--- src/rtl/keypad_scan_if.sv ---
// Key matrix bundle between the keypad scanner and the time-set logic.
// The scanner drives COL and the key results; the matrix side drives ROW.
interface keypad_scan_if;
  logic [3:0] ROW;
  logic [3:0] COL;
  logic [3:0] oKey;
  logic       oValid;
  logic       oHeld;

  modport master (input ROW, output COL, output oKey, output oValid, output oHeld);
  modport slave  (output ROW, input COL, input oKey, input oValid, input oHeld);
endinterface

--- src/rtl/keypad_scan.sv ---
// 4x4 active-low key matrix scanner: one-cold column drive, synchronized row sampling,
// frame classification and a press/release debounce FSM with a one-cycle valid strobe.
module keypad_scan #(
  parameter int SCAN_DIV   = 1000,
  parameter int DEB_FRAMES = 5
) (
  input  logic          CP_1MHz,
  input  logic          CR,
  keypad_scan_if.master kp
);

  localparam int DIV_W = $clog2(SCAN_DIV);
  localparam int CNT_W = $clog2(DEB_FRAMES + 1);

  typedef enum logic [1:0] {
    IDLE      = 2'd0,
    PRESS_CHK = 2'd1,
    HELD      = 2'd2,
    REL_CHK   = 2'd3
  } state_t;

  function automatic logic [4:0] popcnt16(input logic [15:0] v);
    logic [4:0] n;
    n = 5'd0;
    for (int i = 0; i < 16; i++) n = n + {4'd0, v[i]};
    return n;
  endfunction

  // Frame bit index is col*4+row; the key code swaps the fields to row*4+col.
  function automatic logic [3:0] key_code(input logic [15:0] v);
    logic [3:0] c;
    c = 4'd0;
    for (int i = 0; i < 16; i++) begin
      if (v[i]) c = {i[1:0], i[3:2]};
      else      c = c;
    end
    return c;
  endfunction

  logic [3:0]       row_meta_r, row_sync_r;
  logic [DIV_W-1:0] div_r;
  logic [1:0]       col_idx_r;
  logic [3:0]       col_r;
  logic [15:0]      frame_r;
  state_t           state_r, state_nx_s;
  logic [CNT_W-1:0] cnt_r, cnt_nx_s, cnt_inc_s;
  logic [3:0]       cand_r, cand_nx_s, key_r, key_nx_s;
  logic             valid_r, valid_nx_s, held_r, held_nx_s;
  logic             sample_s, frame_end_s, is_none_s, is_single_s;
  logic [15:0]      frame_full_s;
  logic [4:0]       nbits_s;
  logic [3:0]       code_s;

  assign sample_s    = (div_r == DIV_W'(SCAN_DIV - 1));
  assign frame_end_s = sample_s && (col_idx_r == 2'd3);
  assign nbits_s     = popcnt16(frame_full_s);
  assign code_s      = key_code(frame_full_s);
  assign is_none_s   = (nbits_s == 5'd0);
  assign is_single_s = (nbits_s == 5'd1);
  assign cnt_inc_s   = (cnt_r >= CNT_W'(DEB_FRAMES)) ? cnt_r : cnt_r + CNT_W'(1);

  // Completed frame: stored columns 0..2 plus the column 3 sample taken this cycle.
  always_comb begin
    frame_full_s         = frame_r;
    frame_full_s[15:12]  = ~row_sync_r;
  end

  // Row synchronizer, column divider/decoder and per-column frame capture.
  always_ff @(posedge CP_1MHz) begin
    if (CR) begin
      row_meta_r <= 4'd0;
      row_sync_r <= 4'd0;
      div_r      <= '0;
      col_idx_r  <= 2'd0;
      col_r      <= 4'b1110;
      frame_r    <= 16'd0;
    end else begin
      row_meta_r <= kp.ROW;
      row_sync_r <= row_meta_r;
      if (sample_s) begin
        div_r     <= '0;
        col_idx_r <= col_idx_r + 2'd1;
        col_r     <= ~(4'b0001 << (col_idx_r + 2'd1));
        if (col_idx_r == 2'd3) frame_r <= 16'd0;
        else                   frame_r[{col_idx_r, 2'b00} +: 4] <= ~row_sync_r;
      end else begin
        div_r <= div_r + DIV_W'(1);
      end
    end
  end

  // Debounce next-state logic, evaluated only on frame-end cycles.
  always_comb begin
    state_nx_s = state_r;
    cnt_nx_s   = cnt_r;
    cand_nx_s  = cand_r;
    key_nx_s   = key_r;
    held_nx_s  = held_r;
    valid_nx_s = 1'b0;
    if (frame_end_s) begin
      case (state_r)
        IDLE: begin
          if (is_single_s) begin
            cand_nx_s  = code_s;
            cnt_nx_s   = CNT_W'(1);
            state_nx_s = PRESS_CHK;
          end else begin
            state_nx_s = IDLE;
          end
        end
        PRESS_CHK: begin
          if (is_single_s && (code_s == cand_r)) begin
            cnt_nx_s = cnt_inc_s;
            if (cnt_inc_s == CNT_W'(DEB_FRAMES)) begin
              key_nx_s   = cand_r;
              valid_nx_s = 1'b1;
              held_nx_s  = 1'b1;
              state_nx_s = HELD;
            end else begin
              state_nx_s = PRESS_CHK;
            end
          end else if (is_single_s) begin
            cand_nx_s = code_s;
            cnt_nx_s  = CNT_W'(1);
          end else begin
            cnt_nx_s   = '0;
            state_nx_s = IDLE;
          end
        end
        HELD: begin
          if (is_none_s) begin
            cnt_nx_s   = CNT_W'(1);
            state_nx_s = REL_CHK;
          end else begin
            state_nx_s = HELD;
          end
        end
        REL_CHK: begin
          if (is_none_s) begin
            cnt_nx_s = cnt_inc_s;
            if (cnt_inc_s == CNT_W'(DEB_FRAMES)) begin
              held_nx_s  = 1'b0;
              state_nx_s = IDLE;
            end else begin
              state_nx_s = REL_CHK;
            end
          end else begin
            cnt_nx_s   = '0;
            state_nx_s = HELD;
          end
        end
        default: begin
          cnt_nx_s   = '0;
          held_nx_s  = 1'b0;
          state_nx_s = IDLE;
        end
      endcase
    end else begin
      valid_nx_s = 1'b0;
    end
  end

  // Debounce state and registered key outputs.
  always_ff @(posedge CP_1MHz) begin
    if (CR) begin
      state_r <= IDLE;
      cnt_r   <= '0;
      cand_r  <= 4'd0;
      key_r   <= 4'd0;
      valid_r <= 1'b0;
      held_r  <= 1'b0;
    end else begin
      state_r <= state_nx_s;
      cnt_r   <= cnt_nx_s;
      cand_r  <= cand_nx_s;
      key_r   <= key_nx_s;
      valid_r <= valid_nx_s;
      held_r  <= held_nx_s;
    end
  end

  assign kp.COL    = col_r;
  assign kp.oKey   = key_r;
  assign kp.oValid = valid_r;
  assign kp.oHeld  = held_r;

endmodule

--- src/flat_wrapper.sv ---
// flat-port wrapper written by rule: the top's interface ports become plain ports
module keypad_scan_flat 
#(
  parameter int SCAN_DIV   = 1000,
  parameter int DEB_FRAMES = 5
)
  (CP_1MHz, CR, kp_ROW, kp_COL, kp_oKey, kp_oValid, kp_oHeld);
  keypad_scan_if kp_i ();
  input  logic CP_1MHz;
  input  logic CR;
  input wire logic [$bits(kp_i.ROW)-1:0] kp_ROW;
  output wire logic [$bits(kp_i.COL)-1:0] kp_COL;
  output wire logic [$bits(kp_i.oKey)-1:0] kp_oKey;
  output wire logic [$bits(kp_i.oValid)-1:0] kp_oValid;
  output wire logic [$bits(kp_i.oHeld)-1:0] kp_oHeld;
  assign kp_i.ROW = kp_ROW;
  assign kp_COL = kp_i.COL;
  assign kp_oKey = kp_i.oKey;
  assign kp_oValid = kp_i.oValid;
  assign kp_oHeld = kp_i.oHeld;
  keypad_scan #(.SCAN_DIV(SCAN_DIV), .DEB_FRAMES(DEB_FRAMES)) u_core (.CP_1MHz(CP_1MHz), .CR(CR), .kp(kp_i));
endmodule
--- config.mk ---
export PLATFORM = asap7
export DESIGN_NAME = keypad_scan_flat
export DESIGN_NICKNAME = d
export VERILOG_FILES = /design/src/rtl/keypad_scan_if.sv /design/src/rtl/keypad_scan.sv /design/src/flat_wrapper.sv
export SDC_FILE = /design/constraint.sdc
export NUM_CORES = 1
export LEC_CHECK = 0
export CORE_ASPECT_RATIO = 2
export CORE_UTILIZATION = 63
export CORNER = TC
export DETAILED_ROUTE_END_ITERATION = 10
export DONT_BUFFER_PORTS = 1
export PLACE_DENSITY = 0.84
export SYNTH_ARGS = -nofsm -noshare
export SYNTH_HDL_FRONTEND = slang
export SYNTH_SLANG_ARGS = --single-unit
--- constraint.sdc ---
# times in ps, capacitances in fF
create_clock -name CP_1MHz -period 790 [get_ports CP_1MHz]
set_input_delay 158 -clock CP_1MHz [delete_from_list [all_inputs] [get_ports CP_1MHz]]
set_output_delay 158 -clock CP_1MHz [all_outputs]
set_load 2 [all_outputs]
Word-level counts from Yosys, hierarchy flattened
Cells that the tools add are included.
Operators by class
  bitwise gates (word level): 5
  shift-type cells: 3
  $mul: 0
  reduce and logical (&&, ||, !) cells: 13
  $lt $le $gt $ge: 1
  muxes and demuxes: 41
  add/sub/neg operators: 19
  equality and inequality tests: 16
  div/mod/pow operators: 0
Operators by type and width (number)
  adder 5 x 1 -> 5 bit: 14
  two-way mux 4 bit: 16
  two-way mux 3 bit: 6
  bitwise mux 16 bit: 1
  two-way mux 16 bit: 1
  variable shift 4 x 6 -> 16 bit, first input constant: 1
  indexed part select 4 x 6 -> 16 bit: 1
  inequality test 2 x 1 -> 1 bit, second input constant: 6
  one-hot mux 3 bit (4 select lines): 1
  adder 10 x 1 -> 10 bit, second input constant: 1
  == test 10 bit, second input constant: 1
  two-way mux 2 bit: 5
  two-way mux 1 bit: 8
  inverter 4 bit: 2
  one-hot mux 2 bit (4 select lines): 1
  one-hot mux 4 bit (2 select lines): 1
  == test 2 bit, second input constant: 3
  negation 4 -> 6 bit: 1
  AND reduction 3 bit: 2
  AND reduction 6 bit: 1
  == test 5 x 1 -> 1 bit, second input constant: 1
  zero test 5 bit: 1
  == test 4 bit: 1
  AND reduction 4 bit: 1
  17 further kinds: 21
Word-level totals
  memories: 0
  input bits: 6
  ROM bits: 0
  bits in latches: 0
  logic and storage cells: 110
  output and inout bits: 10
  memory bits (writable): 0
  register bits: 55

Longest topological paths before layout
Gate-level depths: netlist of the first run.
  depth after elaboration: 19
  mapped depth: 19
  mapped depth without buffers: 18

Worst setup path after synthesis of the first run
No wires, ideal clock.
  path kind: register -> register
  start point: register u_core.frame_r[1]
  end point: register u_core.key_r[1] (netlist: u_core.kp.oKey[1])
  slack: 81.3 ps
  stages on the path, launching flop included: 19
  arrival time: 688.5 ps
  path buffers: 1
  period minus slack after synthesis: 708.7 ps
  required time: 769.8 ps
  setup time: 20.2 ps
  cell sequence: DFFHQNx1 XNOR2x2 FAx1 INVx1 FAx1 FAx1 FAx1 INVx1 FAx1 INVx1 FAx1 INVx1 NAND2x1 AO211x2 OR2x2 OR5x1 BUFx6f NAND2x1 OA211x2
Between the ends
  cells in the longest elaborated chain, start to end: 18
  elaborated cells between the ends (all ways): 34
RTL lines
  start: declaration: line keypad_scan.sv:44  | logic [15:0] frame_r;
  start signal: indexed assignment: line keypad_scan.sv:85  | else frame_r[{col_idx_r, 2'b00} +: 4] <= ~row_sync_r;
  adder 1 x 1 -> 2 bit / two-way mux 3 bit (equally long branches): line keypad_scan.sv:25, keypad_scan.sv:34
  adder 5 x 1 -> 5 bit / two-way mux 4 bit (equally long branches) (14 in series): line keypad_scan.sv:25, keypad_scan.sv:34
  == test 5 x 1 -> 1 bit / == test 4 bit (equally long branches): line keypad_scan.sv:59, keypad_scan.sv:112
  logical AND 1 bit *: line keypad_scan.sv:112  | if (is_single_s && (code_s == cand_r)) begin
  AND reduction 4 bit (no line) *
  end signal: assignment: line keypad_scan.sv:176  | key_r <= key_nx_s;
  end: declaration: line keypad_scan.sv:47  | logic [3:0] cand_r, cand_nx_s, key_r, key_nx_s;
Mark *: on every way between the ends. The rest lies on a longest branch, timed or not.
A chain may end at the register's enable or synchronous reset.

Final worst setup path of the first run
Ends and elaborated chain as after synthesis.

==> flow_summary_export.csv, run 1 <==
group,metric,value,unit
run_status,status,"finished, final reports clean",
power_and_ir_drop,peakVddDrop,2270,uV
cts,numCtsBuffers,5,
timing,setup_viol,0,
placement,place_area,42.8,um2
placement,place_congestion,0.530,
logic_synthesis,syn-num-nets,341,
floorplanning,io_pins,16,
timing,worst_slack,43.1,ps
drt,drtAntennaViolNets,0,
drt,wl_m2,223,um
power_and_ir_drop,leakagePower,0.0395,uW
logic_synthesis,synth-main-ff-cell,"DFFHQNx1",
min_path,hold_path.class,"flip-flop to flip-flop",
layout,area_growth,5.85,%
timing,rsz0062_at_grt,"false",
floorplanning,coreArea,64.3,um2
drt,avgRoutedWirePerCell,1.59,um
logic_synthesis,synth.avg_cell_area,0.127,um2
floorplanning,die_h,13.4,um
timing,layout_min_cycle_time,747,ps
setup_path,crit_path_start_kind,"flip-flop",
setup_path,slowest_stage,"FAx1",
timing,post-route-period-util,94.5,%
drt,drt_iter0_markers,68,
grt,grt_max_degree,29,
logic_synthesis,synth_area,41.1,um2
timing,hold_viol_final,0,
timing,slew_headroom,42.4,%
grt,track_usage,7.99,%
logic_synthesis,async_flop_share,0,%
placement,port_buffers,0,
cts,cts_resized,0,
logic_synthesis,yosysSeqAreaShare,36.2,%
cts,htreeDepth,2,
cts,hold_buffers,0,
layout,design_area,43.5,um2
drt,wl,650,um
logic_synthesis,synthCells,325,
job,drv_cap,0,
placement,dp_hpwl,502,um
setup_path,cp_max_fo,9,
placement,dpl_worst_slack,43.9,ps
logic_synthesis,ys_top_cells_by_area,"DFFHQNx1 36%, INVx1 5.0%, FAx1 5.0%",
logic_synthesis,ys_seq_elements,51,
layout,drive_gt1_share,25.9,%
floorplanning,start_util,64.0,%
floorplanning,core.rowCount,42,
floorplanning,die_x,7.71,um
timing,fin_skew,4.16,ps
drt,avgViaCountPerCell,6.49,
cts,root_buffer,"BUFx4",
grt,gr-total-overflow,0,
layout,diodes,0,
power_and_ir_drop,powerDensity,2860,nW/um2
cts,clockBufferDepth,2,
setup_path,crit_required,837,ps
setup_path,cp_common_cell,"FAx1",
logic_synthesis,yosys.area.top_type,"DFFHQNx1",
layout,fin_nets,339,
drt,vias,2646,
setup_path,cp_slowest_stage_delay,80,ps
drt,wl_m3,376,um
timing,fmax,1340,MHz
placement,placedCellCount,400,
drt,first_pass_iters,3,
logic_synthesis,yosysUniqueCellTypes,36,
cts,clock_sinks,51,
power_and_ir_drop,total_power,124,uW
cts,cts_tree,"built",
layout,instances_no_fill,408,
floorplanning,dieArea,104,um2
logic_synthesis,synth_top_cell_area_share,36.2,%
setup_path,cp.arrival,793,ps
drt,m4_length,37,um
setup_path,reg2reg_setup_slack,43,ps
logic_synthesis,yosys.cell_count.top_type,"DFFHQNx1",
logic_synthesis,synth_warnings,1,
setup_path,crit_chain,"XNOR2x2 -> FAx1 -> INVx1 -> FAx1 -> FAx1 -> FAx1 -> INVx1 -> FAx1 -> INVx1 -> FAx1 -> NAND2x1 -> OR5x1 -> AO211x2 -> OR2x2 -> OR5x1 -> NAND2x1 -> OA211x2",
grt,grt_first_pass_wirelength,1090,um
setup_path,criticalPathCategory,"flip-flop to flip-flop",
cts,clock_latency,59,ps
timing,tightest_slew,184,ps
cts,postCtsSetupRepairBufs,0,
cts,clk_pin_slew,29,ps
timing,timing.final.max_slew_violations,0,
logic_synthesis,synth_commonest_cells,"51 x DFFHQNx1, 47 x INVx1, 23 x NAND2x1",
setup_path,endpoint_kind,"flip-flop",
drt,drc,0,
timing,finalSetupTns,0,ps
grt,grt_pass1_vias,2517,
## per-stage QoR
step	util, %	hold WS [ps]
after floorplan	-	45.1
after global placement	66.6	46.3
after detailed placement	66.6	46.7
after CTS	67.7	46.3
after global routing	67.7	49.4
final	67.7	46.5
## layout by cell type, fill, tap and decap left out
cell type  count
AND2x2        19
AND3x1        16
AND3x2         2
AND4x1         5
AND5x1         1
AO211x2        2
AO21x1        14
AO22x1         7
AO31x2         1
AOI211x1       1
AOI21x1        2
AOI221x1       1
AOI22x1        1
BUFx2          1
BUFx3          2
BUFx4          5
DFFHQNx1      51
FAx1          10
INVx1         47
INVx2          3
INVx3          2
NAND2x1       23
NOR2x1        22
NOR2x2         1
NOR3x1         3
OA211x2       15
OA21x2        10
OA22x2         2
OAI21x1        5
OAI22x1        1
OR2x2          9
OR3x1         18
OR3x2          2
OR4x1          8
OR5x1          3
XNOR2x1        1
XNOR2x2        4
XOR2x2         4
## flip-flops by register name, indices dropped and copies added (netlist names)
register and cells:
u_core.state_r 2, u_core.col_idx_r 2, u_core.kp.oKey 4, u_core.frame_r 12
u_core.kp.oValid 1, u_core.kp.oHeld 1, u_core.div_r 10, u_core.kp.COL 4
u_core.cnt_r 3, u_core.row_meta_r 4, u_core.row_sync_r 4, u_core.cand_r 4
## cell families (layout without fill, tap and decap cells)
| group | after synthesis | in the layout | share of synthesized area [%] |
|---|---|---|---|
| flip-flops | 51 | 51 | 36.2 |
| adder cells (fa/ha/maj) | 10 | 10 | 4.96 |
| buffers and inverters | 61 | 60 | 7.73 |
| AO/OA/AOI/OAI | 62 | 62 | 18.0 |
| XOR/XNOR | 9 | 9 | 3.54 |
| AND/OR/NAND/NOR | 132 | 132 | 29.6 |
## cell type report
class	count	area, um2
Timing Repair Buffer	2	0.175
Multi-Input combinational cell	213	23.1
Clock inverter	2	0.146
Fill cell	328	20.8
Tap cell	84	2.45
Inverter	50	2.23
Clock buffer	6	0.583
Sequential cell	51	14.9
## final timing paths
path | start | to | cells past startpoint
max | u_core.frame_r[1] | u_core.kp.oKey[1] | 17
min | u_core.row_meta_r[2] | u_core.row_sync_r[2] | 1
max reg2reg | u_core.frame_r[1] | u_core.kp.oKey[1] | 17
min reg2reg | u_core.row_meta_r[2] | u_core.row_sync_r[2] | 1
## critical path: cells and delay by family (launching register included)
kind	cells	cell delay, ps
AOI/OAI and AO/OA	2	60
adders and majority gates	6	294
and+or+nand+nor	5	193
buffers and inverters	3	60
DFF	1	78
xor gates and xnor gates	1	46
## layer usage
| layer | GRT usage [%] | part of all wire, % |
|---|---|---|
| M2 | 16.1 | 34 |
| M3 | 18.0 | 58 |
| M4 | 2.05 | 5.7 |
| M5 | 2.35 | 2.0 |
| M6 | 0 | 0 |
| M7 | 0 | 0 |
## where the power goes
| group | leakage [uW] | switching, uW | internal [uW] |
|---|---|---|---|
| Sequential | 0.0112 | 1.05 | 76.7 |
| Clock | 0.000819 | 23.7 | 13.8 |
| Combinational | 0.0275 | 4.91 | 4.16 |
(Power assumes the default switching activity.)
==> run 2: changes to the inputs <==
--- a/config.mk
+++ b/config.mk
@@ -6,11 +6,12 @@
 export NUM_CORES = 1
 export LEC_CHECK = 0
 export CORE_ASPECT_RATIO = 2
-export CORE_UTILIZATION = 63
+export CORE_UTILIZATION = 60
 export CORNER = TC
 export DETAILED_ROUTE_END_ITERATION = 10
 export DONT_BUFFER_PORTS = 1
-export PLACE_DENSITY = 0.84
+export GPL_TIMING_DRIVEN = 0
+export PLACE_DENSITY = 0.81
 export SYNTH_ARGS = -nofsm -noshare
 export SYNTH_HDL_FRONTEND = slang
 export SYNTH_SLANG_ARGS = --single-unit
==> flow_summary_export.csv, run 2 (same netlist as run 1, synthesis figures left out) <==
group,metric,value,unit
layout,reg_top3,"u_core.frame_r: 12 flops, u_core.div_r: 10 flops",
drt,drtAntennaViolNets,0,
setup_path,slowest_stage,"DFFHQNx1",
layout,final_cell_mix,"51 x DFFHQNx1, 47 x INVx1, 23 x NAND2x1, 22 x NOR2x1, 19 x AND2x2",
grt,use_m4,1.99,%
grt,m3_usage,17.1,%
layout,fin_nets,349,
floorplanning,die_x,7.85,um
setup_path,criticalPathCategory,"flip-flop to flip-flop",
drt,first_pass_iters,2,
drt,avgRoutedWirePerCell,1.51,um
grt,grt_first_pass_wirelength,1060,um
placement,place_area,43.6,um2
setup_path,reg2reg_setup_slack,64,ps
timing,slew_headroom,69.3,%
setup_path,cp_slowest_stage_delay,79,ps
layout,design_area,44.7,um2
grt,grt_pass1_vias,2569,
cts,clock_latency,60,ps
setup_path,critical_path.top_delay_family,"adder cells",
job,drv_cap,0,
floorplanning,core.rowCount,43,
timing,fmax,1380,MHz
drt,drc,0,
cts,clock_sinks,51,
floorplanning,dieArea,108,um2
setup_path,endpoint_kind,"flip-flop",
floorplanning,coreArea,67.1,um2
min_path,hold_path.class,"flip-flop to flip-flop",
floorplanning,die_h,13.7,um
grt,gr-total-overflow,0,
drt,avgViaCountPerCell,6.21,
drt,vias,2608,
cts,hold_buffers,0,
cts,cts_tree,"built",
placement,dp_hpwl,496,um
timing,post-route-period-util,91.9,%
power_and_ir_drop,total_power,132,uW
timing,finalSetupTns,0,ps
timing,timing.final.max_slew_violations,0,
layout,top_register,"u_core.frame_r",
cts,numCtsBuffers,5,
run_status,status,"finished, final reports clean",
drt,drt_iter0_markers,49,
cts,root_buffer,"BUFx4",
floorplanning,io_pins,16,
layout,n_fill_cell,344,
cts,htreeDepth,2,
drt,wl,635,um
setup_path,crit_required,838,ps
timing,fin_skew,4.48,ps
setup_path,cp.arrival,774,ps
grt,track_usage,7.63,%
setup_path,crit_chain,"XNOR2x2 -> FAx1 -> INVx1 -> FAx1 -> FAx1 -> FAx1 -> INVx1 -> FAx1 -> INVx1 -> FAx1 -> NAND2x1 -> OR5x1 -> AO211x2 -> OR2x2 -> OR5x1 -> BUFx6f -> NAND2x1 -> OA211x2",
power_and_ir_drop,leakagePower,0.0415,uW
layout,largest_register_ffs,12,
layout,final_common_cell,"DFFHQNx1",
grt,top_usage_layer,"M3",
floorplanning,start_util,61.3,%
setup_path,critPathBufInv,4,
timing,hold_viol_final,0,
cts,cts_resized,0,
cts,clk_pin_slew,30,ps
timing,rsz0062_at_grt,"false",
timing,layout_min_cycle_time,726,ps
timing,tightest_slew,98.1,ps
grt,m2_usage,14.8,%
setup_path,crit_path_start_kind,"flip-flop",
power_and_ir_drop,peakVddDrop,3600,uV
setup_path,cp_max_fo,9,
setup_path,cp_common_cell,"FAx1",
placement,place_congestion,0.509,
layout,area_growth,8.61,%
layout,diodes,0,
timing,setup_viol,0,
layout,drive_gt1_share,28.1,%
cts,clockBufferDepth,2,
placement,port_buffers,0,
grt,grt_max_degree,18,
power_and_ir_drop,powerDensity,2960,nW/um2
## run 2: cell types whose count changed in the layout (fill, tap and decap cells not counted), sizes merged
cell / change
BUF: +10
## run 2: path summary, 6_finish.rpt
check / from / to / cells past startpoint
hold reg to reg: u_core.row_meta_r[2] / u_core.row_sync_r[2] / 1
setup / recovery: u_core.frame_r[1] / u_core.kp.oKey[1] / 18
hold / removal: u_core.row_meta_r[2] / u_core.row_sync_r[2] / 1
setup reg to reg: u_core.frame_r[1] / u_core.kp.oKey[1] / 18
## run 2: what timing repair did
item | CTS | global route
setup buffers | 0 | 1
endpoints found under the setup margin | 0 | 2
endpoints found under the hold margin | 0 | 0
## run 2: report_power, final
part           internal (uW)  switching (uW)  leakage [uW]
Sequential              76.7           0.832        0.0112
Clock                   18.7            26.1       0.00121
Combinational           4.45            5.65        0.0290
Total                   99.8            32.6        0.0415
## run 2: layout make-up
type / count / area (um2) / share of cell area [%]
clock inverters: 2 / 0.233 / 0.522
clock buffers: 6 / 0.714 / 1.60
inverters: 50 / 2.23 / 4.99
plain buffers: 11 / 0.948 / 2.12
well taps: 86 / 2.51 / 5.61
multi-input cells: 213 / 23.1 / 51.7
flip-flops and latches: 51 / 14.9 / 33.3
repair buffers: 1 / 0.0875 / 0.196
## run 2: stage by stage
stage	instances	util [%]	setup WS [ps]	hold slack (ps)
3_5_place_dp	411	65.1	39.5	46.0
6_report	420	66.6	64.3	45.2
5_1_grt	420	66.6	25.9	46.7
2_1_floorplan	325	-	81.3	45.1
3_3_place_gp	411	65.1	47.4	45.7
4_1_cts	419	66.5	38.1	45.4
## run 2: routing by layer
layer,wire (um),share of wire (%)
M2,219,34
M3,359,57
M4,40,6.3
M5,16,2.5
M6,0,0
M7,0,0
==> run 3: changes to the inputs <==
--- a/config.mk
+++ b/config.mk
@@ -5,13 +5,17 @@
 export SDC_FILE = /design/constraint.sdc
 export NUM_CORES = 1
 export LEC_CHECK = 0
+export CELL_PAD_IN_SITES_DETAIL_PLACEMENT = 0
+export CELL_PAD_IN_SITES_GLOBAL_PLACEMENT = 2
 export CORE_ASPECT_RATIO = 2
-export CORE_UTILIZATION = 60
+export CORE_UTILIZATION = 42
 export CORNER = TC
 export DETAILED_ROUTE_END_ITERATION = 10
 export DONT_BUFFER_PORTS = 1
 export GPL_TIMING_DRIVEN = 0
-export PLACE_DENSITY = 0.81
+export PLACE_DENSITY = 0.84
+export REMOVE_ABC_BUFFERS = 1
+export SLEW_MARGIN = 5
 export SYNTH_ARGS = -nofsm -noshare
 export SYNTH_HDL_FRONTEND = slang
 export SYNTH_SLANG_ARGS = --single-unit
==> flow_summary_export.csv, run 3 (same netlist as run 1, synthesis figures left out) <==
group,metric,value,unit
drt,wl,738,um
drt,avgViaCountPerCell,6.01,
cts,htreeDepth,2,
placement,dp_hpwl,570,um
cts,clock_latency,61,ps
min_path,hold_path.class,"flip-flop to flip-flop",
timing,layout_min_cycle_time,750,ps
grt,m2_usage,10.7,%
grt,grt_max_degree,29,
layout,top_register,"u_core.frame_r",
timing,worst_slack,40.3,ps
cts,numCtsBuffers,5,
floorplanning,core.rowCount,51,
drt,first_pass_iters,3,
timing,hold_viol_final,0,
layout,finish.utilization,46.3,%
setup_path,criticalPathCategory,"flip-flop to flip-flop",
grt,m3_usage,16.8,%
run_status,status,"finished, final reports clean",
job,drv_cap,0,
setup_path,crit_required,839,ps
drt,avgRoutedWirePerCell,1.74,um
setup_path,cp.arrival,799,ps
grt,gr-total-overflow,0,
floorplanning,start_util,42.9,%
grt,grt_pass1_vias,2474,
floorplanning,coreArea,95.9,um2
setup_path,endpoint_kind,"flip-flop",
layout,drive_gt1_share,25.7,%
grt,use_m4,1.38,%
drt,drtAntennaViolNets,0,
timing,slew_headroom,39.5,%
cts,clock_sinks,51,
layout,multi_input_area,23.1,um2
cts,cts_tree,"built",
floorplanning,io_pins,16,
grt,track_usage,6.58,%
power_and_ir_drop,leakagePower,0.0401,uW
layout,final_cell_mix,"51 x DFFHQNx1, 47 x INVx1, 23 x NAND2x1, 22 x NOR2x1, 19 x AND2x2",
timing,setup_viol,0,
cts,clk_pin_slew,33,ps
cts,root_buffer,"BUFx4",
layout,largest_register_ffs,12,
timing,tightest_slew,193,ps
drt,drc,0,
layout,area_growth,8.05,%
power_and_ir_drop,peakVddDrop,977,uV
timing,rsz0062_at_grt,"false",
drt,vias,2554,
layout,n_fill_cell,513,
timing,post-route-period-util,94.9,%
drt,drt_iter0_markers,58,
placement,dpl_worst_slack,16.2,ps
floorplanning,die_h,16.0,um
timing,fmax,1330,MHz
layout,final_common_cell,"DFFHQNx1",
timing,fin_skew,4.98,ps
power_and_ir_drop,powerDensity,3190,nW/um2
timing,finalSetupTns,0,ps
setup_path,crit_path_start_kind,"flip-flop",
grt,grt_first_pass_wirelength,1170,um
layout,diodes,0,
timing,timing.final.max_slew_violations,0,
layout,seq_area,14.9,um2
grt,top_usage_layer,"M3",
cts,clockBufferDepth,2,
floorplanning,die_x,9.00,um
placement,port_buffers,0,
layout,reg_top3,"u_core.frame_r: 12 flops, u_core.div_r: 10 flops",
floorplanning,dieArea,144,um2
layout,fin_nets,338,
setup_path,cp_max_fo,9,
placement,place_congestion,0.516,
==> run 3: cell types whose count changed in the layout (fill, tap and decap cells not counted) <==
cell / delta
BUFx2: -9
BUFx6f: -2
INVx6: -2
BUFx10: -1
BUFx24: +1
INVx5: +1
INVx8: +1
==> run 3: worst paths after layout <==
kind / to / slack [ps] / startpoint / depth (start not counted)
setup / recovery: u_core.kp.oKey[0] / 40 / u_core.row_sync_r[0] / 17
hold reg to reg: u_core.row_sync_r[2] / 44 / u_core.row_meta_r[2] / 1
hold / removal: u_core.row_sync_r[2] / 44 / u_core.row_meta_r[2] / 1
setup reg to reg: u_core.kp.oKey[0] / 40 / u_core.row_sync_r[0] / 17
==> run 3: where the power goes <==
group | total, uW | switching (uW) | internal (uW)
sequential | 77.9 | 1.25 | 76.6
clock | 55.1 | 28.9 | 26.2
combinational | 8.91 | 4.79 | 4.10
total | 142 | 35.0 | 107
==> run 3: per-stage QoR <==
stage	instance area, um2	total power, uW	hold WS, ps	instances
floorplan	40.2	88.9	44.9	314
global placement	43.2	89.8	45.1	416
detailed placement	43.2	89.9	45.8	416
CTS	44.4	142	44.8	424
global route	44.4	145	46.4	425
finish	44.4	142	44.5	425
==> run 3: critical path: stages (launching register included) <==
cell      delay [ps]
DFFHQNx1          82
INVx1             36
FAx1              50
INVx1             21
FAx1              69
FAx1              77
FAx1              46
INVx1             20
FAx1              24
INVx1             20
FAx1              33
NAND2x1           13
OR5x1             52
AO211x2           32
OR2x2             29
OR5x1             77
NAND2x1           21
OA211x2           29
==> run 3: layout make-up <==
type	instances	area share [%]
Clock buffer	6	2.13
Inverter	50	5.02
Timing Repair Buffer	1	0.197
Clock inverter	2	0.558
Multi-Input combinational cell	213	51.9
Tap cell	102	6.69
Sequential cell	51	33.5
==> run 3: routing by layer <==
layer / part of all wire [%] / wire length (um) / up-vias
M7: 0 / 0 / -
M6: 0 / 0 / 0
M5: 2.4 / 18 / 0
M4: 3.7 / 27 / 14
M3: 62 / 460 / 78
M2: 31 / 230 / 1402
M1: - / - / 1060
==> run 3: timing repair <==
action	in CTS	in global routing
gates resized for setup	0	0
endpoints found under the hold margin	0	0
setup buffers	0	1
setup endpoints to repair	0	4
hold buffers	0	0
